===== src/rtl/iob_cache_write_buffer_ctrl_pkg.sv =====
// Shared types, default sizes and entry-layout helpers for the cache write buffer.
package iob_cache_write_buffer_ctrl_pkg;

    localparam int WBUF_FE_ADDR_W = 32;
    localparam int WBUF_FE_DATA_W = 32;
    localparam int WBUF_DEPTH_W   = 2;

    // state        | meaning
    // WBUF_EMPTY   | level == 0, nothing to drain, no hazards possible
    // WBUF_PARTIAL | 0 < level < 2**DEPTH_W, push and pop both allowed
    // WBUF_FULL    | level == 2**DEPTH_W, pushes refused until a pop retires
    typedef enum logic [1:0] {
        WBUF_EMPTY   = 2'd0,
        WBUF_PARTIAL = 2'd1,
        WBUF_FULL    = 2'd2
    } wbuf_state_t;

    function automatic int wbuf_nbytes(input int data_w);
        return data_w / 8;
    endfunction

    function automatic int wbuf_word_addr_w(input int addr_w, input int data_w);
        return addr_w - $clog2(data_w / 8);
    endfunction

    // Entry layout, MSB to LSB: {word addr, wdata, wstrb}
    function automatic int wbuf_entry_w(input int addr_w, input int data_w);
        return wbuf_word_addr_w(addr_w, data_w) + data_w + wbuf_nbytes(data_w);
    endfunction

endpackage


===== src/rtl/iob_cache_wbuf_mem.sv =====
// Write-buffer storage: register array with one synchronous write port, one
// asynchronous read port, per-entry occupancy bits and all stored addresses.
module iob_cache_wbuf_mem
    import iob_cache_write_buffer_ctrl_pkg::*;
#(
    parameter int ADDR_W  = 30,
    parameter int DATA_W  = 32,
    parameter int NBYTES  = 4,
    parameter int DEPTH_W = 2
) (
    input  logic                              clk_i,
    input  logic                              rst_i,
    input  logic                              we_i,
    input  logic [DEPTH_W-1:0]                waddr_i,
    input  logic [ADDR_W+DATA_W+NBYTES-1:0]   wentry_i,
    input  logic                              clr_i,
    input  logic [DEPTH_W-1:0]                clr_idx_i,
    input  logic [DEPTH_W-1:0]                raddr_i,
    output logic [ADDR_W+DATA_W+NBYTES-1:0]   rentry_o,
    output logic [(2**DEPTH_W)-1:0]           valid_o,
    output logic [(2**DEPTH_W)-1:0][ADDR_W-1:0] addr_o
);

    localparam int DEPTH   = 2 ** DEPTH_W;
    localparam int ENTRY_W = ADDR_W + DATA_W + NBYTES;

    logic [ENTRY_W-1:0] mem_q [DEPTH];
    logic [DEPTH-1:0]   valid_q;
    logic [DEPTH-1:0]   valid_d;

    // Storage is never reset; occupancy bits alone decide what is live.
    always_ff @(posedge clk_i) begin
        if (we_i) begin
            mem_q[waddr_i] <= wentry_i;
        end
    end

    // Occupancy: cleared on the popped slot, set on the pushed slot.
    always_comb begin
        valid_d = valid_q;
        if (clr_i) begin
            valid_d[clr_idx_i] = 1'b0;
        end
        if (we_i) begin
            valid_d[waddr_i] = 1'b1;
        end
    end

    // Occupancy register with synchronous clear.
    always_ff @(posedge clk_i) begin
        if (rst_i) begin
            valid_q <= '0;
        end else begin
            valid_q <= valid_d;
        end
    end

    // Head read and address fan-out for the hazard compare.
    always_comb begin
        rentry_o = mem_q[raddr_i];
        for (int i = 0; i < DEPTH; i++) begin
            addr_o[i] = mem_q[i][ENTRY_W-1 -: ADDR_W];
        end
    end

    assign valid_o = valid_q;

endmodule


===== src/rtl/iob_cache_write_buffer_ctrl.sv =====
// Write-through buffer between cache front-end and AXI write back-end:
// in-order FIFO with first-word fall-through head and pending-address hazard check.
module iob_cache_write_buffer_ctrl
    import iob_cache_write_buffer_ctrl_pkg::*;
#(
    parameter int FE_ADDR_W = WBUF_FE_ADDR_W,
    parameter int FE_DATA_W = WBUF_FE_DATA_W,
    parameter int DEPTH_W   = WBUF_DEPTH_W
) (
    input  logic                                   clk_i,
    input  logic                                   rst_i,
    input  logic                                   push_valid_i,
    input  logic [FE_ADDR_W-$clog2(FE_DATA_W/8)-1:0] push_addr_i,
    input  logic [FE_DATA_W-1:0]                   push_wdata_i,
    input  logic [FE_DATA_W/8-1:0]                 push_wstrb_i,
    output logic                                   push_ready_o,
    output logic                                   write_valid_o,
    output logic [FE_ADDR_W-$clog2(FE_DATA_W/8)-1:0] write_addr_o,
    output logic [FE_DATA_W-1:0]                   write_wdata_o,
    output logic [FE_DATA_W/8-1:0]                 write_wstrb_o,
    input  logic                                   write_ready_i,
    input  logic [FE_ADDR_W-$clog2(FE_DATA_W/8)-1:0] chk_addr_i,
    output logic                                   chk_hit_o,
    output logic                                   empty_o,
    output logic                                   full_o,
    output logic [DEPTH_W:0]                       level_o
);

    localparam int FE_NBYTES = wbuf_nbytes(FE_DATA_W);
    localparam int AW        = wbuf_word_addr_w(FE_ADDR_W, FE_DATA_W);
    localparam int ENTRY_W   = wbuf_entry_w(FE_ADDR_W, FE_DATA_W);
    localparam int DEPTH     = 2 ** DEPTH_W;
    localparam int LVL_W     = DEPTH_W + 1;
    localparam logic [LVL_W-1:0] LVL_FULL = LVL_W'(DEPTH);

    logic [DEPTH_W-1:0] rd_ptr_q, rd_ptr_d;
    logic [DEPTH_W-1:0] wr_ptr_q, wr_ptr_d;
    logic [LVL_W-1:0]   level_q, level_d;
    wbuf_state_t        state;

    logic               push_fire;
    logic               pop_fire;
    logic [ENTRY_W-1:0] head_entry;
    logic [DEPTH-1:0]   occ;
    logic [DEPTH-1:0][AW-1:0] slot_addr;

    iob_cache_wbuf_mem #(
        .ADDR_W  (AW),
        .DATA_W  (FE_DATA_W),
        .NBYTES  (FE_NBYTES),
        .DEPTH_W (DEPTH_W)
    ) u_mem (
        .clk_i     (clk_i),
        .rst_i     (rst_i),
        .we_i      (push_fire && !rst_i),
        .waddr_i   (wr_ptr_q),
        .wentry_i  ({push_addr_i, push_wdata_i, push_wstrb_i}),
        .clr_i     (pop_fire && !rst_i),
        .clr_idx_i (rd_ptr_q),
        .raddr_i   (rd_ptr_q),
        .rentry_o  (head_entry),
        .valid_o   (occ),
        .addr_o    (slot_addr)
    );

    // Occupancy state decoded from the level counter; drives the handshakes.
    always_comb begin
        state = WBUF_PARTIAL;
        if (level_q == '0) begin
            state = WBUF_EMPTY;
        end else if (level_q == LVL_FULL) begin
            state = WBUF_FULL;
        end
    end

    assign empty_o       = (state == WBUF_EMPTY);
    assign full_o        = (state == WBUF_FULL);
    assign push_ready_o  = !full_o;
    assign write_valid_o = !empty_o;
    assign level_o       = level_q;
    assign push_fire     = push_valid_i && push_ready_o;
    assign pop_fire      = write_valid_o && write_ready_i;

    assign write_addr_o  = head_entry[ENTRY_W-1 -: AW];
    assign write_wdata_o = head_entry[FE_NBYTES +: FE_DATA_W];
    assign write_wstrb_o = head_entry[FE_NBYTES-1:0];

    // Next pointers and level from the push/pop handshakes.
    always_comb begin
        rd_ptr_d = rd_ptr_q;
        wr_ptr_d = wr_ptr_q;
        level_d  = level_q;
        if (push_fire) begin
            wr_ptr_d = wr_ptr_q + 1'b1;
        end
        if (pop_fire) begin
            rd_ptr_d = rd_ptr_q + 1'b1;
        end
        case ({push_fire, pop_fire})
            2'b10:   level_d = level_q + 1'b1;
            2'b01:   level_d = level_q - 1'b1;
            default: level_d = level_q;
        endcase
    end

    // Pointer and level registers; reset discards everything pending.
    always_ff @(posedge clk_i) begin
        if (rst_i) begin
            rd_ptr_q <= '0;
            wr_ptr_q <= '0;
            level_q  <= '0;
        end else begin
            rd_ptr_q <= rd_ptr_d;
            wr_ptr_q <= wr_ptr_d;
            level_q  <= level_d;
        end
    end

    // Hazard: any live entry holding the checked word address.
    always_comb begin
        chk_hit_o = 1'b0;
        for (int i = 0; i < DEPTH; i++) begin
            if (occ[i] && (slot_addr[i] == chk_addr_i)) begin
                chk_hit_o = 1'b1;
            end
        end
    end

endmodule


===== config.mk =====
export PLATFORM = ihp-sg13g2
export DESIGN_NAME = iob_cache_write_buffer_ctrl
export DESIGN_NICKNAME = d
export VERILOG_FILES = /design/src/rtl/iob_cache_write_buffer_ctrl_pkg.sv /design/src/rtl/iob_cache_wbuf_mem.sv /design/src/rtl/iob_cache_write_buffer_ctrl.sv
export SDC_FILE = /design/constraint.sdc
export NUM_CORES = 1
export LEC_CHECK = 0
export ABC_AREA = 1
export BUFFER_PORTS_ARGS = -buffer_cell sg13g2_buf_2
export CAP_MARGIN = 20
export CELL_PAD_IN_SITES_DETAIL_PLACEMENT = 0
export CELL_PAD_IN_SITES_GLOBAL_PLACEMENT = 1
export CORE_AREA = 20 20 294 229
export DETAILED_ROUTE_END_ITERATION = 16
export DIE_AREA = 0 0 314 249
export HOLD_SLACK_MARGIN = 0.03
export MAX_ROUTING_LAYER = Metal4
export PLACE_DENSITY_LB_ADDON = 0.1
export SETUP_SLACK_MARGIN = 0.4
export SLEW_MARGIN = 20
export SYNTH_ARGS = -nofsm -noshare
export SYNTH_HDL_FRONTEND = slang
export SYNTH_HIERARCHICAL = 1
export SYNTH_SLANG_ARGS = --single-unit

===== constraint.sdc =====
create_clock -name clk_i -period 3.4 [get_ports clk_i]
set_input_delay 0.17 -clock clk_i [delete_from_list [all_inputs] [get_ports clk_i]]
set_output_delay 0.17 -clock clk_i [all_outputs]
set_load 0.01 [all_outputs]

======== Word-level counts from Yosys, hierarchy flattened ========
Memory sizes are Yosys's and may differ from the RTL's. A register that Yosys moved wholly into a read port is not among the register bits.
Index checks and enable logic that the tools add are counted.
word-level totals
  bits in registers ....................... 11
  RAM bits ................................ 264
  input port bits ......................... 100
  word-level logic and storage cells ...... 57
  memories ................................ 1
memory list
  memory       depth  bits a word  read ports  clocked after Yosys merged registers in  wr ports  line                      text
  u_mem.mem_q  4      66           5           1                                        1         iob_cache_wbuf_mem.sv:27  logic [ENTRY_W-1:0] mem_q [DEPTH];
cells by class
  add/subtract/negate cells ............... 4
  order comparisons ....................... 4
  equality and inequality tests ........... 8
  multiplexer cells ....................... 17
  bitwise gates (word level) .............. 3
  reduce and logical (&&, ||, !) cells .... 16
operators with widths
  kind                                                                                 number
  30-bit equality test                                                                 4
  1-bit logical AND                                                                    10
  1-bit 2-to-1 mux                                                                     8
  2-bit 2-to-1 mux                                                                     4
  4-bit 2-to-1 mux                                                                     2
  2-bit by 3-bit < comparator with 1-bit output, second input constant                 2
  3-bit case mux with 2 select lines                                                   1
  2-bit by 1-bit adder with 2-bit output, second input constant                        2
  4-bit bitwise AND                                                                    1
  1-bit demux with 2-bit select                                                        2
  2-bit equality test, second input constant                                           2
  2-bit by 1-bit greater-or-equal comparator with 1-bit output, second input constant  2
  4-bit inverter                                                                       1
  4-bit OR                                                                             1
  3-bit by 1-bit adder with 3-bit output, second input constant                        1
  3-bit equality test, second input constant                                           1
  1-bit zero test                                                                      3
  3-bit zero test                                                                      1
  3-bit by 1-bit subtractor with 3-bit output, second input constant                   1
  2-bit by 1-bit equality test with 1-bit output, second input constant                1
  2-bit zero test                                                                      1
  2-bit nonzero test                                                                   1

======== Logic depth before layout (Yosys ltp) ========
Gate-level depths: netlist (run 1).
  depth in word-level cells ............... 10
  gate-level depth with buffers ........... 13

======== Cells and area by module ========
Netlist (run 1), hierarchy kept.
modules (own cells, without submodules)
  module                       times used  cells an instance  area each (µm²)  sequential area each (µm²)
  iob_cache_wbuf_mem           1           1439               23466.8          13129.0
  iob_cache_write_buffer_ctrl  1           476                4278.4           342.9

======== Worst setup path after synthesis (run 1) ========
No wires, ideal clock.
  path type ............................... flip-flop to flip-flop
  from .................................... reg level_q[0] (netlist: level_o[0])
  to ...................................... mem u_mem/mem_q[1][52] (netlist bit)
  setup time .............................. 0.123 ns
  data arrival time ....................... 1.144 ns
  required time ........................... 3.277 ns
  path slack .............................. 2.133 ns
  stages on the path, launching flop included .. 14
  clock period less this slack ............ 1.267 ns
  path through ............................ dfrbpq_1 > inv_8 > nand2_2 > nor2_2 > nor2b_2 > inv_1 > nor2_1 > nor2b_2 > nand2_2 > buf_8 > buf_16 > buf_8 > nand2_1 > o21ai_1
on the way
  longest elaborated chain between the ends .. 9
  elaborated cells on any way between the ends .. 10
  classes of those cells .................. eq/ne (2); mux (4); reduce/logical (4)
ends and longest elaborated chain
  item                                      line                                text
  start: declaration                        iob_cache_write_buffer_ctrl.sv:38   logic [LVL_W-1:0] level_q, level_d;
  start signal: assignment                  iob_cache_write_buffer_ctrl.sv:115  level_q <= level_d;
  3-bit equality test                       iob_cache_write_buffer_ctrl.sv:71   end else if (level_q == LVL_FULL) begin
  2-bit 2-to-1 mux                          iob_cache_write_buffer_ctrl.sv:71
  2-bit 2-to-1 mux *                        iob_cache_write_buffer_ctrl.sv:69   if (level_q == '0) begin
  2-bit equality test *                     iob_cache_write_buffer_ctrl.sv:77   assign full_o = (state == WBUF_FULL);
  named net full_o                          iob_cache_write_buffer_ctrl.sv:25   output logic full_o,
  1-bit zero test *                         iob_cache_write_buffer_ctrl.sv:78   assign push_ready_o = !full_o;
  1-bit logical AND *                       iob_cache_write_buffer_ctrl.sv:81   assign push_fire = push_valid_i && push_ready_o;
  1-bit logical AND *                       iob_cache_write_buffer_ctrl.sv:55   .we_i (push_fire && !rst_i),
  1-bit 2-to-1 mux *                        iob_cache_wbuf_mem.sv:33            if (we_i) begin
  1-bit 2-to-1 mux (implied by the code) *  iob_cache_wbuf_mem.sv:34            mem_q[waddr_i] <= wentry_i;
  end: declaration                          iob_cache_wbuf_mem.sv:27
The timed path passes the listed nets; every way through them passes the cells marked *.

==> flow_results.org, run 1 <==
** Critical path
- CP max stage delay :: 280 ps
- In this design, the largest share of critical-path delay is due to buffers and inverters.
- Buffers and inverters on the worst path :: 6
- Of all nets on the critical path, the largest fanout is 8.
- Most used cell, CP :: sg13g2_buf_1
- STA classifies the critical path startpoint as a flip-flop.
- Cell-by-cell trace of the critical path :: buf_1, buf_1, buf_1, buf_1, buf_1, a21oi_1, a22oi_1, buf_2
- At the worst endpoint, the arrival time is 1890 ps.
- Kind of end point of the critical path :: primary output
- Crit path required time :: 3230 ps
- Critical path type :: flip-flop to primary output
- Slowest cell on the critical path :: sg13g2_dfrbpq_1

** Floorplan
- Ports :: 174
- The floorplan has 54 rows.
- Die Height :: 249 um
- Die Area :: 78200 um2
- After floorplanning, the core was sized to cover 55800 um2.
- For this configuration, the core starts out at a cell density of 49.7%.
- The design received a total of 0 well taps at floorplan.
- From left edge to right edge, the die measures 314 um.

** Pwr
- Overall power of the completed layout :: 10.8 mW
- Power per unit of standard cell area :: 339 nW/um2
- Static Leak :: 1650 nW
- Highest ir drop seen on vdd :: 17800 uV

** STA
- The final-report max-slew violation count came to 0.
- Worst setup slack after layout :: 1340 ps
- Adding up every negative setup slack in the final design gives 0 ps.
- FMAX :: 486 MHz
- The number of max-fanout violations in the final report is 0.
- Setup repair after global routing left no endpoint under its margin.
- Final setup violation count :: 0
- Final Hold Violating Endpoints :: 0
- Ratio of final minimum period to clock period :: 60.5%
- Across the routed clock network, the largest skew measured is 8.31 ps.
- Time the final worst path needs with I/O delays and setup :: 2060 ps
- In this run the tightest slew margin relative to its limit is 75.1%.
- For the pin with the worst max-slew slack, the measured transition is 626 ps.
- Hold is met by 92.4 ps.

** Yosys
- Synth warn :: 4
- Synthesis produced a netlist whose cell count is 1915.
- Biggest area consumer among synthesized cells :: sg13g2_dfrbpq_1
- Share of the synthesized area in the top cell type :: 48.6%
- Ranking of synthesized cells by area :: sg13g2_dfrbpq_1 49%, sg13g2_nand2_1 15%, sg13g2_o21ai_1 9.5%
- Counting flops and latches in the post-synthesis netlist gives 275.
- Avg Cell Area, Syn :: 14.5 um2
- For this run, the leading register cell type out of synthesis is sg13g2_dfrbpq_1.
- Unique cell type count in the Yosys netlist :: 27
- Netlist area before placement :: 27700 um2
- The share of the Yosys chip area taken by registers is 48.6%.

** Clock tree
- The tree is rooted in a sg13g2_buf_8.
- CTS built an H-tree with a depth of 3.
- TritonCTS created 44 clock buffers.
- For this design, the sink count on the clock tree is 275.
- Clock insertion delay at the later pin of the skew report :: 310 ps
- In this run the deepest clock path goes through 3 buffers.
- TritonCTS clock tree :: done
- Clock input transition at the sequential cells of the worst setup and hold paths :: 30 ps

** Place
- Placer Congestion :: 0.635
- Cell count after placement :: 2280
- The HPWL after detailed placement is 50.2 mm.
- Before CTS, the worst setup slack after placement is 1310 ps.
- Number of input and output port buffers inserted :: 173

** Drt
- Once detail routing completed, the nets flagged for antenna violations numbered 0.
- Average via count per standard cell :: 5.46
- Dividing the detail-routed wire length by the instance count gives 26.4 um.
- The first detailed-routing pass ran for 5 iterations.
- In the routed design, unresolved DRC markers number 0.
- For this block, the initial DRC count from the detailed router was 542.
- Summed over all layers, the routed wires come to 61.5 mm.
- Vias after detailed routing :: 12.7k

** Final layout
- Most common library cell in the layout ignoring fill and taps :: sg13g2_nand2_1
- Layout cell share with drive strength beyond 1 :: 10.7%
- Nets@finish :: 2427
- Finished Layout Cells :: 2331
- Relative to the synthesized area, the layout overhead comes to 14.4%.
- Commonest cells after routing, fill and taps aside :: 571 x sg13g2_nand2_1, 292 x sg13g2_o21ai_1, 275 x sg13g2_dfrbpq_1, 275 x sg13g2_tiehi, 174 x sg13g2_buf_2
- Antenna Cells :: 0

** GRT
- Aggregate global routing overflow :: 0
- The first global-routing pass estimated 93.2 mm of wire.
- Initial antenna violation count :: 0
- Entering global routing, the biggest net connects 9 pins.
- Number of global-route vias before repair :: 13.3k
- Combined global-route utilization of all metal layers :: 14.1%

** Job
- Number of max-cap violations :: 0

** Outcome
- The flow ran to the end, and the final reports show no timing, DRC or antenna violations.

** Worst hold path
- Min-delay worst type :: input port to flip-flop
repair_timing:
| action | 4_1_cts | 5_1_grt |
|---|---|---|
| hold endpoints to repair | 2 | 0 |
| hold buffers | 1 | 0 |
| resized for setup | 0 | 0 |
| setup buffers | 0 | 0 |
power breakdown:
| part | internal, mW | switching, mW |
|---|---|---|
| combinational | 0.767 | 1.12 |
| sequential | 5.50 | 0.464 |
| clock | 1.94 | 0.987 |
worst reg2reg max path: cells and delay by family (launching register included):
kind | cells | stage delay, ps
AND/OR/NAND/NOR | 5 | 860
AO/OA/AOI/OAI | 1 | 100
buffers and inverters | 6 | 700
flip-flops | 1 | 250
registers in the layout (all words and copies together), names as in the netlist:
register	count
level_o	3
wr_ptr_q	2
rd_ptr_q	2
u_mem/mem_q	264
u_mem/valid_o	4
cells in the mapped netlist (2+ instances only):
cell type and count:
sg13g2_nand2_1 571, sg13g2_o21ai_1 292, sg13g2_dfrbpq_1 275, sg13g2_a21oi_1 138
sg13g2_buf_1 135, sg13g2_inv_1 119, sg13g2_nor2_1 92, sg13g2_a22oi_1 66
sg13g2_buf_2 38, sg13g2_buf_4 36, sg13g2_nand2b_1 34, sg13g2_xor2_1 32
sg13g2_buf_16 14, sg13g2_xnor2_1 13, sg13g2_buf_8 12, sg13g2_nand3_1 10
sg13g2_inv_2 8, sg13g2_nor3_1 6, sg13g2_nand2_2 5, sg13g2_nor2_2 5
sg13g2_nor2b_2 4, sg13g2_nor2b_1 3, sg13g2_inv_4 2, sg13g2_tiehi 2
cell families (layout without fill, tap and decap cells):
logic type      Yosys count  after routing  synth area share, %
simple gates            732            732                 19.7
compound gates          496            496                 16.6
buf+inv                 365            508                 12.7
flops                   275            275                 48.6
xor+xnor                 45             45                 2.35
other cells               2            275               0.0523
per-layer routing:
| metal | share of wire, % | wire, um | vias up | track usage, % |
|---|---|---|---|---|
| Metal3 | 49 | 30000 | 201 | 18.1 |
| Metal4 | 2.3 | 1440 | 0 | 0.181 |
| Metal2 | 49 | 30100 | 5685 | 23.0 |
| Metal1 | - | - | 6834 | - |
| Metal5 | 0 | 0 | - | - |
through the flow:
| step | cell area (um2) | utilization (%) |
|---|---|---|
| 2_1_floorplan | 29700 | - |
| 3_3_place_gp | 29700 | 53.1 |
| 3_5_place_dp | 29700 | 53.1 |
| 4_1_cts | 31700 | 56.8 |
| 5_1_grt | 31700 | 56.8 |
| 6_report | 31700 | 56.8 |
area by class of cell:
type,count,area (um2)
tie cells,275,2000
inverters,130,746
repair buffers,328,2710
multi-input cells,1273,10800
flip-flops and latches,275,13500
clock buffers,50,2070
fillers,3206,24100
path summary, 6_finish.rpt:
path	from	endpoint	slack, ps	depth (start not counted)
worst max-delay path	rd_ptr_q[0]	write_wdata_o[24]	1340	8
worst min-delay path	push_wdata_i[25]	u_mem/mem_q[0][29]	90	3
worst max register to register	level_o[0]	u_mem/mem_q[2][46]	1360	12
worst min register to register	u_mem/mem_q[1][35]	u_mem/mem_q[1][35]	290	2
(Power assumes the default switching activity.)
==> run 2, diff against run 1 <==
- ABC_AREA: 1 -> 0
- CORE_AREA: 20 20 294 229 -> 20 20 281 219
- DIE_AREA: 0 0 314 249 -> 0 0 301 239
- clock period: 3.4 -> 2.1 ns (I/O delays scaled with it)
==> run 2 against run 1 <==
Against the previous run: count of clock-buffer cells in the layout unchanged; register-to-register slack worse by 790 ps; total power up 69%; sequential power up 64%; sequential share of layout area up 0.96 points; synthesized area down 8.7%; flip-flop and latch count unchanged; critical path type unchanged; highest routed layer unchanged.
==> flow_results.org, run 2 <==
** Outcome
- Result of the run :: complete, no violations

** Critical path
- Critical path type :: flip-flop to primary output
- The required time reported for the critical path endpoint was 2000 ps (-1230 ps).
- Capture point of the worst reg-to-reg path :: u_mem/mem_q[0][54]
- Length in cells of the worst reg-to-reg path :: 8 (-4)
- Launching element of the worst setup path :: u_mem/mem_q[2][43]
- Critical path peak fanout :: 3 (-5)
- Kind of launch point of the worst setup path :: flip-flop
- Kind of end point of the critical path :: primary output
- The arrival time of the worst setup path came to 1540 ps (-350 ps).
- Startpoint of the lowest-slack register-to-register path :: level_o[0]
- The setup slack of the most critical reg-to-reg path came to 570 ps (-790 ps).

** Yosys
- The number of warning messages in the yosys log was 4 (unchanged).
- Biggest area consumer among synthesized cells :: sg13g2_dfrbpq_1
- Share of the synthesized area in the top cell type :: 53.1% (+4.6 points)
- Main flop type after synthesis :: sg13g2_dfrbpq_1
- Number of instances in the synthesized netlist :: 992 (-48%)
- Most used standard cell by instance count after synthesis :: sg13g2_dfrbpq_1
- By count the netlist is led by 275 x sg13g2_dfrbpq_1, 264 x sg13g2_mux2_1, 124 x sg13g2_buf_1.
- Sequential element share of the synthesized area :: 53.1% (+4.6 points)
- The number of distinct library cells after synthesis was 31 (+15%).
- The number of synthesized register bits is 275 (unchanged).
- The post-synthesis instance area came to 25300 um2 (-8.7%).
- The mean cell area of the mapped netlist was 25.6 um2 (+76%).
- Ranking of synthesized cells by area :: sg13g2_dfrbpq_1 53%, sg13g2_mux2_1 19%, sg13g2_mux4_1 9.9%

** Drt
- Number of design rule violations left after detail routing :: 0 (unchanged)
- The wire length after detailed routing is 48.9 mm (-21%).
- The detailed router's first-iteration violation count came to 265 (-51%).
- Number of routed nets with antenna violations :: 0 (unchanged)
- The via-per-instance ratio came to 5.53 (+1.4%).
- Metal3 wire len :: 23.5 mm (-22%)
- The average wire per standard cell came to 33.2 um (+26%).
- The length of the first detailed-routing pass in iterations came to 4 (-1).
- The via count was 8139 (-36%).
- The routed length on Metal4 is 329 um (-77%).
- The wire length the detailed router placed on Metal2 is 25.0 mm (-17%).

** GRT
- Aggregate global routing overflow :: 0 (unchanged)
- First-pass GRT wire length :: 72.0 mm (-23%)
- Initial antenna violation count :: 0 (unchanged)
- The global-route total usage across every layer came to 12.2% (-2.0 points).
- Number of global-route vias before repair :: 9263 (-30%)
- The pin count of the biggest net entering global routing was 9 (unchanged).

** Place
- The instance count after placement with tap cells included came to 1349 (-41%).
- The placed cell area is 27800 um2 (-6.4%).
- The routability congestion estimate was 0.626 (-1.5%).
- The pre-CTS setup slack came to 339 ps (-976 ps).
- Number of input and output port buffers inserted :: 173 (unchanged)
- The final HPWL from detailed placement came to 38.0 mm (-24%).

** Final layout
- Leaving out fill and tap cells, the most frequent cells in the layout are 275 x sg13g2_tiehi, 273 x sg13g2_dfrbpq_1, 264 x sg13g2_mux2_1.
- The final design instance area without fill came to 31000 um2 (-2.2%).
- Nets@finish :: 1567 (-35%)
- Register with the most flip-flops :: u_mem/mem_q
- Most common library cell in the layout ignoring fill and taps :: sg13g2_tiehi
- Finished Layout Cells :: 1471 (-37%)
- Relative area change from synthesis to final layout :: 22.5%
- The diode insertion count for antenna repair was 0 (unchanged).
- The post-route core utilization came to 61.8% (+5.0 points).
- The share of post-route cells with drive strength above 1 came to 18.2% (+7.5 points).
- The flip-flop count of the largest register after layout is 264 (unchanged).

** Pwr
- The standby leakage power came to 1440 nW (-13%).
- Cell internal pwr :: 14.5 mW (+76%)
- The total power draw was 18.2 mW (+69%).
- The logic gate share of total power was 20.0% (+2.5 points).
- Highest ir drop seen on vdd :: 8330 uV (-53%)
- The power density normalized to cell area is 586 nW/um2 (+73%).
- The clock network fraction of design power came to 26.1% (-1.1 points).
- Switching power total :: 3.74 mW (+46%)
- Portion of total power attributed to sequential cells :: 53.8% (-1.5 points)
- Switching part of the total power :: 20.5% (-3.3 points)

** Floorplan
- The initial standard-cell utilization of the core came to 50.4% (+0.76 points).
- The overall die area came to 71900 um2 (-8.0%).
- Well Taps :: 0 (unchanged)
- Floorplan core area :: 50200 um2 (-10%)
- The standard-cell row count came to 51 (-5.6%).
- Die Height :: 239 um (-4.0%)
- The count of pins on the block boundary is 174 (unchanged).
- DIE WIDTH :: 301 um (-4.1%)

** Clock tree
- The number of clock sinks came to 275 (unchanged).
- Root buffer selected by CTS :: sg13g2_buf_8
- Clock input transition at the sequential cells of the worst setup and hold paths :: 30 ps (about the same)
- Maximum clock insertion buffer count :: 3 (unchanged)
- The number of H-tree levels is 3 (unchanged).
- The number of buffers created by CTS came to 44 (unchanged).
- TritonCTS clock tree :: done
- Clock insertion delay at the later pin of the skew report :: 310 ps (about the same)

** Worst hold path
- Hold_sp :: write_ready_i
- The path with the worst hold slack has its endpoint at level_o[2].
- Hold path depth :: 4 (+1)
- The path class of the tightest hold or removal check is input port to flip-flop.

** STA
- Worst-case headroom to the max-slew limit :: 87.5% (+12 points)
- Final setup violation count :: 0 (unchanged)
- The slew at the pin closest to its max-slew limit came to 313 ps (-313 ps).
- The post-route worst setup slack is 454 ps (-889 ps).
- The setup TNS after final layout is 0 ps (unchanged).
- The final-report max-slew violation count was 0 (unchanged).
- Pins over their fanout limit :: 0 (unchanged)
- Setup repair after global routing missed its margin :: true
- Time the final worst path needs with I/O delays and setup :: 1650 ps
- WHS :: 70.0 ps (-22.4 ps)
- Timing would allow up to 608 MHz.
- Final Hold Violating Endpoints :: 0 (unchanged)
- Post-Route Skew :: 12.9 ps (+4.60 ps)
- Ratio of final minimum period to clock period :: 78.4%

** Job
- The max capacitance violation total is 0 (unchanged).
## run 2: power by group through the flow
stage / clock network (mW) / logic (mW) / registers (mW)
final: 4.75 / 3.64 / 9.80
after global routing: 4.98 / 3.93 / 9.94
after CTS: 4.80 / 3.68 / 9.80
after detailed placement: 0 / 3.57 / 9.86
after global placement: 0 / 3.56 / 9.84
after floorplan: 0 / 2.86 / 9.51
## run 2: kinds of logic after synthesis
family / count (synthesis) / share of synthesized area (%)
multiplexers: 330 / 28.8
other: 2 / 0.0573
AO/OA/AOI/OAI: 12 / 0.451
XOR/XNOR: 126 / 7.22
AND/OR/NAND/NOR: 72 / 2.92
buffers and inverters: 175 / 7.39
flip-flops: 275 / 53.1
## run 2: critical path, cell delays in order, from the launching register on
cell	delay [ps]
sg13g2_dfrbpq_2	190
sg13g2_xnor2_1	190
sg13g2_nand4_1	280
sg13g2_nor4_2	220
sg13g2_nand4_1	120
sg13g2_nand4_1	100
sg13g2_buf_2	110
## run 2: what timing repair did
item,4_1_cts,5_1_grt
resized for setup,2,12
hold endpoints to repair,262,0
pin swaps,4,5
hold buffers,68,0
setup buffers,3,1
endpoints found under the setup margin,64,156
## run 2: cell type report
cell class                 instances  area (um2)
fill                            2386       19200
inverter                           6        34.5
clock buffer                      50        2070
timing repair buffer             325        3430
sequential                       275       13500
multi-input combinational        540       10000
tie                              275        2000
## run 2: per-layer routing
metal,track usage (%),part of all wire (%)
Metal5,-,0
Metal4,0,0.67
Metal3,15.4,48
Metal2,20.2,51
## run 2: worst max path at each step
stage	slack [ps]	endpoint	depth (start not counted)
after floorplan	720	u_mem/mem_q[0][36]	9
after global placement	410	u_mem/mem_q[3][10]	6
after detailed placement	340	u_mem/mem_q[3][10]	6
after CTS	410	u_mem/mem_q[0][58]	8
after global routing	370	chk_hit_o	6
final	450	chk_hit_o	6
==> run 3, diff against run 2 <==
- clock period: 2.1 -> 1.55 ns (I/O delays scaled with it)
==> run 3 against run 2 <==
Against the previous run: the run now ends with negative setup slack unresolved; non-clock buffer count is 76 higher; sequential power is 36% higher; total power is 41% higher; flip-flop and latch count stayed put; utilization is 7.7 points higher; count of clock-buffer cells in the layout stayed put; highest routed layer unchanged; worst setup slack worse by 490 ps; register-to-register slack worse by 490 ps.
==> flow_results.org, run 3 (same netlist as run 2, synthesis figures left out) <==
** Critical path
- The critical path goes through xnor2_1, nand4_1, nor4_2, nand4_1, nand4_1, buf_2.
- The depth of the critical timing path with buffers and inverters included is 6 (unchanged).
- Crit path required time :: 1470 ps (-530 ps)
- Among the stages of the critical path, the cell type that occurs most often is sg13g2_nand4_1.
- Critical path peak fanout :: 2 (-1)
- The critical path ends at chk_hit_o.
- The worst setup path is captured at a primary output.
- CP max stage delay :: 250 ps (-30 ps)
- The largest individual stage delay along the critical path comes from the cell sg13g2_nand4_1.
- The setup slack of the most critical reg-to-reg path was 80 ps (-490 ps).
- The arrival time of the worst setup path came to 1510 ps (-30 ps).
- The worst register-to-register path ends at u_mem/mem_q[2][64].
- The number of buffers and inverters on the critical path came to 1 (unchanged).
- The most critical setup path has its startpoint at u_mem/mem_q[1][64].
- Kind of launch point of the worst setup path :: flip-flop
- The critical path in this run is classified as flip-flop to primary output.
- Length in cells of the worst reg-to-reg path :: 14 (+6)
- Broken down by cell family, the worst path's largest delay share belongs to simple AND/OR/NAND/NOR gates.
- Startpoint of the lowest-slack register-to-register path :: level_o[1]

** Final layout
- Most common library cell in the layout ignoring fill and taps :: sg13g2_tiehi
- The share of post-route cells with drive strength above 1 is 24.4% (+6.2 points).
- Commonest cells after routing, fill and taps aside :: 275 x sg13g2_tiehi, 265 x sg13g2_dfrbpq_1, 264 x sg13g2_mux2_1
- Nets@finish :: 1643 (+4.9%)
- The flip-flop count of the largest register after layout was 264 (unchanged).
- Antenna Cells :: 0 (unchanged)
- Compared with the post-synthesis result, the final layout area differs by 37.8%.
- The post-route core utilization is 69.5% (+7.7 points).
- Filler cells :: 2080 (-13%)
- Counting flops per register, the top entry is u_mem/mem_q.

** Clock tree
- H-tree level count :: 3 (unchanged)
- Clock input transition at the sequential cells of the worst setup and hold paths :: 30 ps (about the same)
- Number of sinks handled by clock tree synthesis :: 275 (unchanged)
- Maximum clock insertion buffer count :: 3 (unchanged)
- Root buffer selected by CTS :: sg13g2_buf_8
- TritonCTS built the clock tree.
- Clock buffers created by TritonCTS :: 44 (unchanged)
- Clock insertion delay at the later pin of the skew report :: 300 ps (about the same)

** Floorplan
- Die Area :: 71900 um2 (unchanged)
- The initial standard-cell utilization of the core is 50.4% (unchanged).
- The die height was 239 um (unchanged).
- The core area was 50200 um2 (unchanged).
- Number of standard-cell rows in the floorplan :: 51 (unchanged)
- The count of pins on the block boundary came to 174 (unchanged).
- DIE WIDTH :: 301 um (unchanged)
- The number of tapcells is 0 (unchanged).

** STA
- FMAX :: 630 MHz
- Setup repair after global routing missed its margin :: true
- Pin slew with the least headroom to its limit :: 319 ps (+6.11 ps)
- Final Max Slew Viols :: 0 (unchanged)
- The final hold violation count is 0 (unchanged).
- The final-report setup violation count is 1 (+1).
- In the finished design, the share of the clock period the worst path needs comes to 102%.
- The post-route worst setup slack came to -36.7 ps (-491 ps).
- After layout, the minimum clock period comes to 1590 ps.
- Worst-case headroom to the max-slew limit :: 87.3% (-0.24 points)
- Post-Route Skew :: 5.73 ps (-7.19 ps)
- Pins over their fanout limit :: 0 (unchanged)

** Drt
- The DRC violations left came to 0 (unchanged).
- Total wire length :: 51.6 mm (+5.6%)
- DR WL Metal4 :: 499 um (+52%)
- WL Metal2 :: 27.4 mm (+9.7%)
- The routed wire length on Metal3 came to 23.6 mm (+0.54%).
- The length of the first detailed-routing pass in iterations came to 4 (unchanged).
- The detailed router's first-iteration violation count was 389 (+47%).
- Number of routed nets with antenna violations :: 0 (unchanged)
- The via-per-instance ratio was 5.53 (about the same).
- Vias after detailed routing :: 8555 (+5.1%)
- The average wire per standard cell came to 33.3 um (+0.40%).

** GRT
- The aggregate global routing overflow was 0 (unchanged).
- The wire length of the first global-routing pass came to 74.4 mm (+3.3%).
- Combined global-route utilization of all metal layers :: 12.4% (+0.27 points)
- Maximum number of pins on one net before global-route repair :: 9 (unchanged)
- Initial antenna violation count :: 0 (unchanged)
- The via count of the first global-routing pass came to 9630 (+4.0%).

** Place
- DP Wirelength :: 37.7 mm (-0.80%)
- The routability congestion estimate is 0.634 (+1.3%).
- Number of input and output port buffers inserted :: 173 (unchanged)

** Pwr
- Power per unit of standard cell area :: 733 nW/um2 (+25%)
- Highest ir drop seen on vdd :: 9820 uV (+18%)
- The total power draw came to 25.6 mW (+41%).
- The standby leakage power was 1320 nW (-8.1%).

** Outcome
- Result of the run :: finished, violations left
- Violated checks :: negative setup slack

** Worst hold path
- The path class of the tightest hold or removal check is input port to flip-flop.

** Job
- The max capacitance violation total is 0 (unchanged).
## run 3: cell count changes in the layout (fill, tap and decap cells not counted), sizes merged
cell,previous run,this run
buf,307,382
dlygate4sd3,68,69
## run 3: layout make-up
class | count | area, um2 | area share (%)
Timing Repair Buffer | 401 | 7220 | 20.7
Inverter | 6 | 34.5 | 0.0987
Multi-Input combinational cell | 540 | 10100 | 28.9
Tie cell | 275 | 2000 | 5.71
Sequential cell | 275 | 13500 | 38.6
Clock buffer | 50 | 2070 | 5.93
## run 3: repair_timing
item | 4_1_cts | 5_1_grt
hold buffers | 69 | 0
gates resized for setup | 240 | 53
endpoints found under the setup margin | 328 | 336
setup buffers | 52 | 23
pin swaps | 19 | 18
endpoints found under the hold margin | 267 | 0
## run 3: report_power, final
part | total, mW | internal (mW) | switching [mW]
sequential | 13.3 | 12.3 | 0.942
clock | 6.42 | 4.25 | 2.17
combinational | 5.89 | 3.77 | 2.12
total | 25.6 | 20.3 | 5.24
## run 3: worst min path at each step
stage	cells past startpoint	endpoint	slack, ps	start
finish	3	level_o[2]	90	push_valid_i
detailed placement	2	level_o[0]	280	rst_i
CTS	3	level_o[2]	50	push_valid_i
global placement	2	level_o[0]	280	rst_i
global route	3	level_o[2]	60	push_valid_i
floorplan	1	u_mem/valid_o[0]	130	rst_i
## run 3: per-stage QoR
stage               cell area, um2  instances  hold WS (ps)  setup TNS, ps  setup slack, ps
finish                       34900       1547          85.6          -36.7            -36.7
global route                 34900       1547          58.5           -164             -164
CTS                          34100       1524          49.1          -5.29            -5.29
detailed placement           27900       1353           277              0              125
global placement             27900       1353           282              0              146
floorplan                    27300       1265           130              0              273
## run 3: layer usage
layer	vias to the layer above	track usage, %	part of all wire [%]
Metal5	-	-	0
Metal4	0	0	0.97
Metal3	84	15.4	46
Metal2	3880	21.2	53
Metal1	4591	-	-
## run 3: worst register-to-register path, delay by kind of cell (launching register included)
kind / cells / stage delay, ps
flops: 1 / 190
buf+inv: 8 / 550
simple gates: 4 / 380
mux: 1 / 150
compound gates: 1 / 100
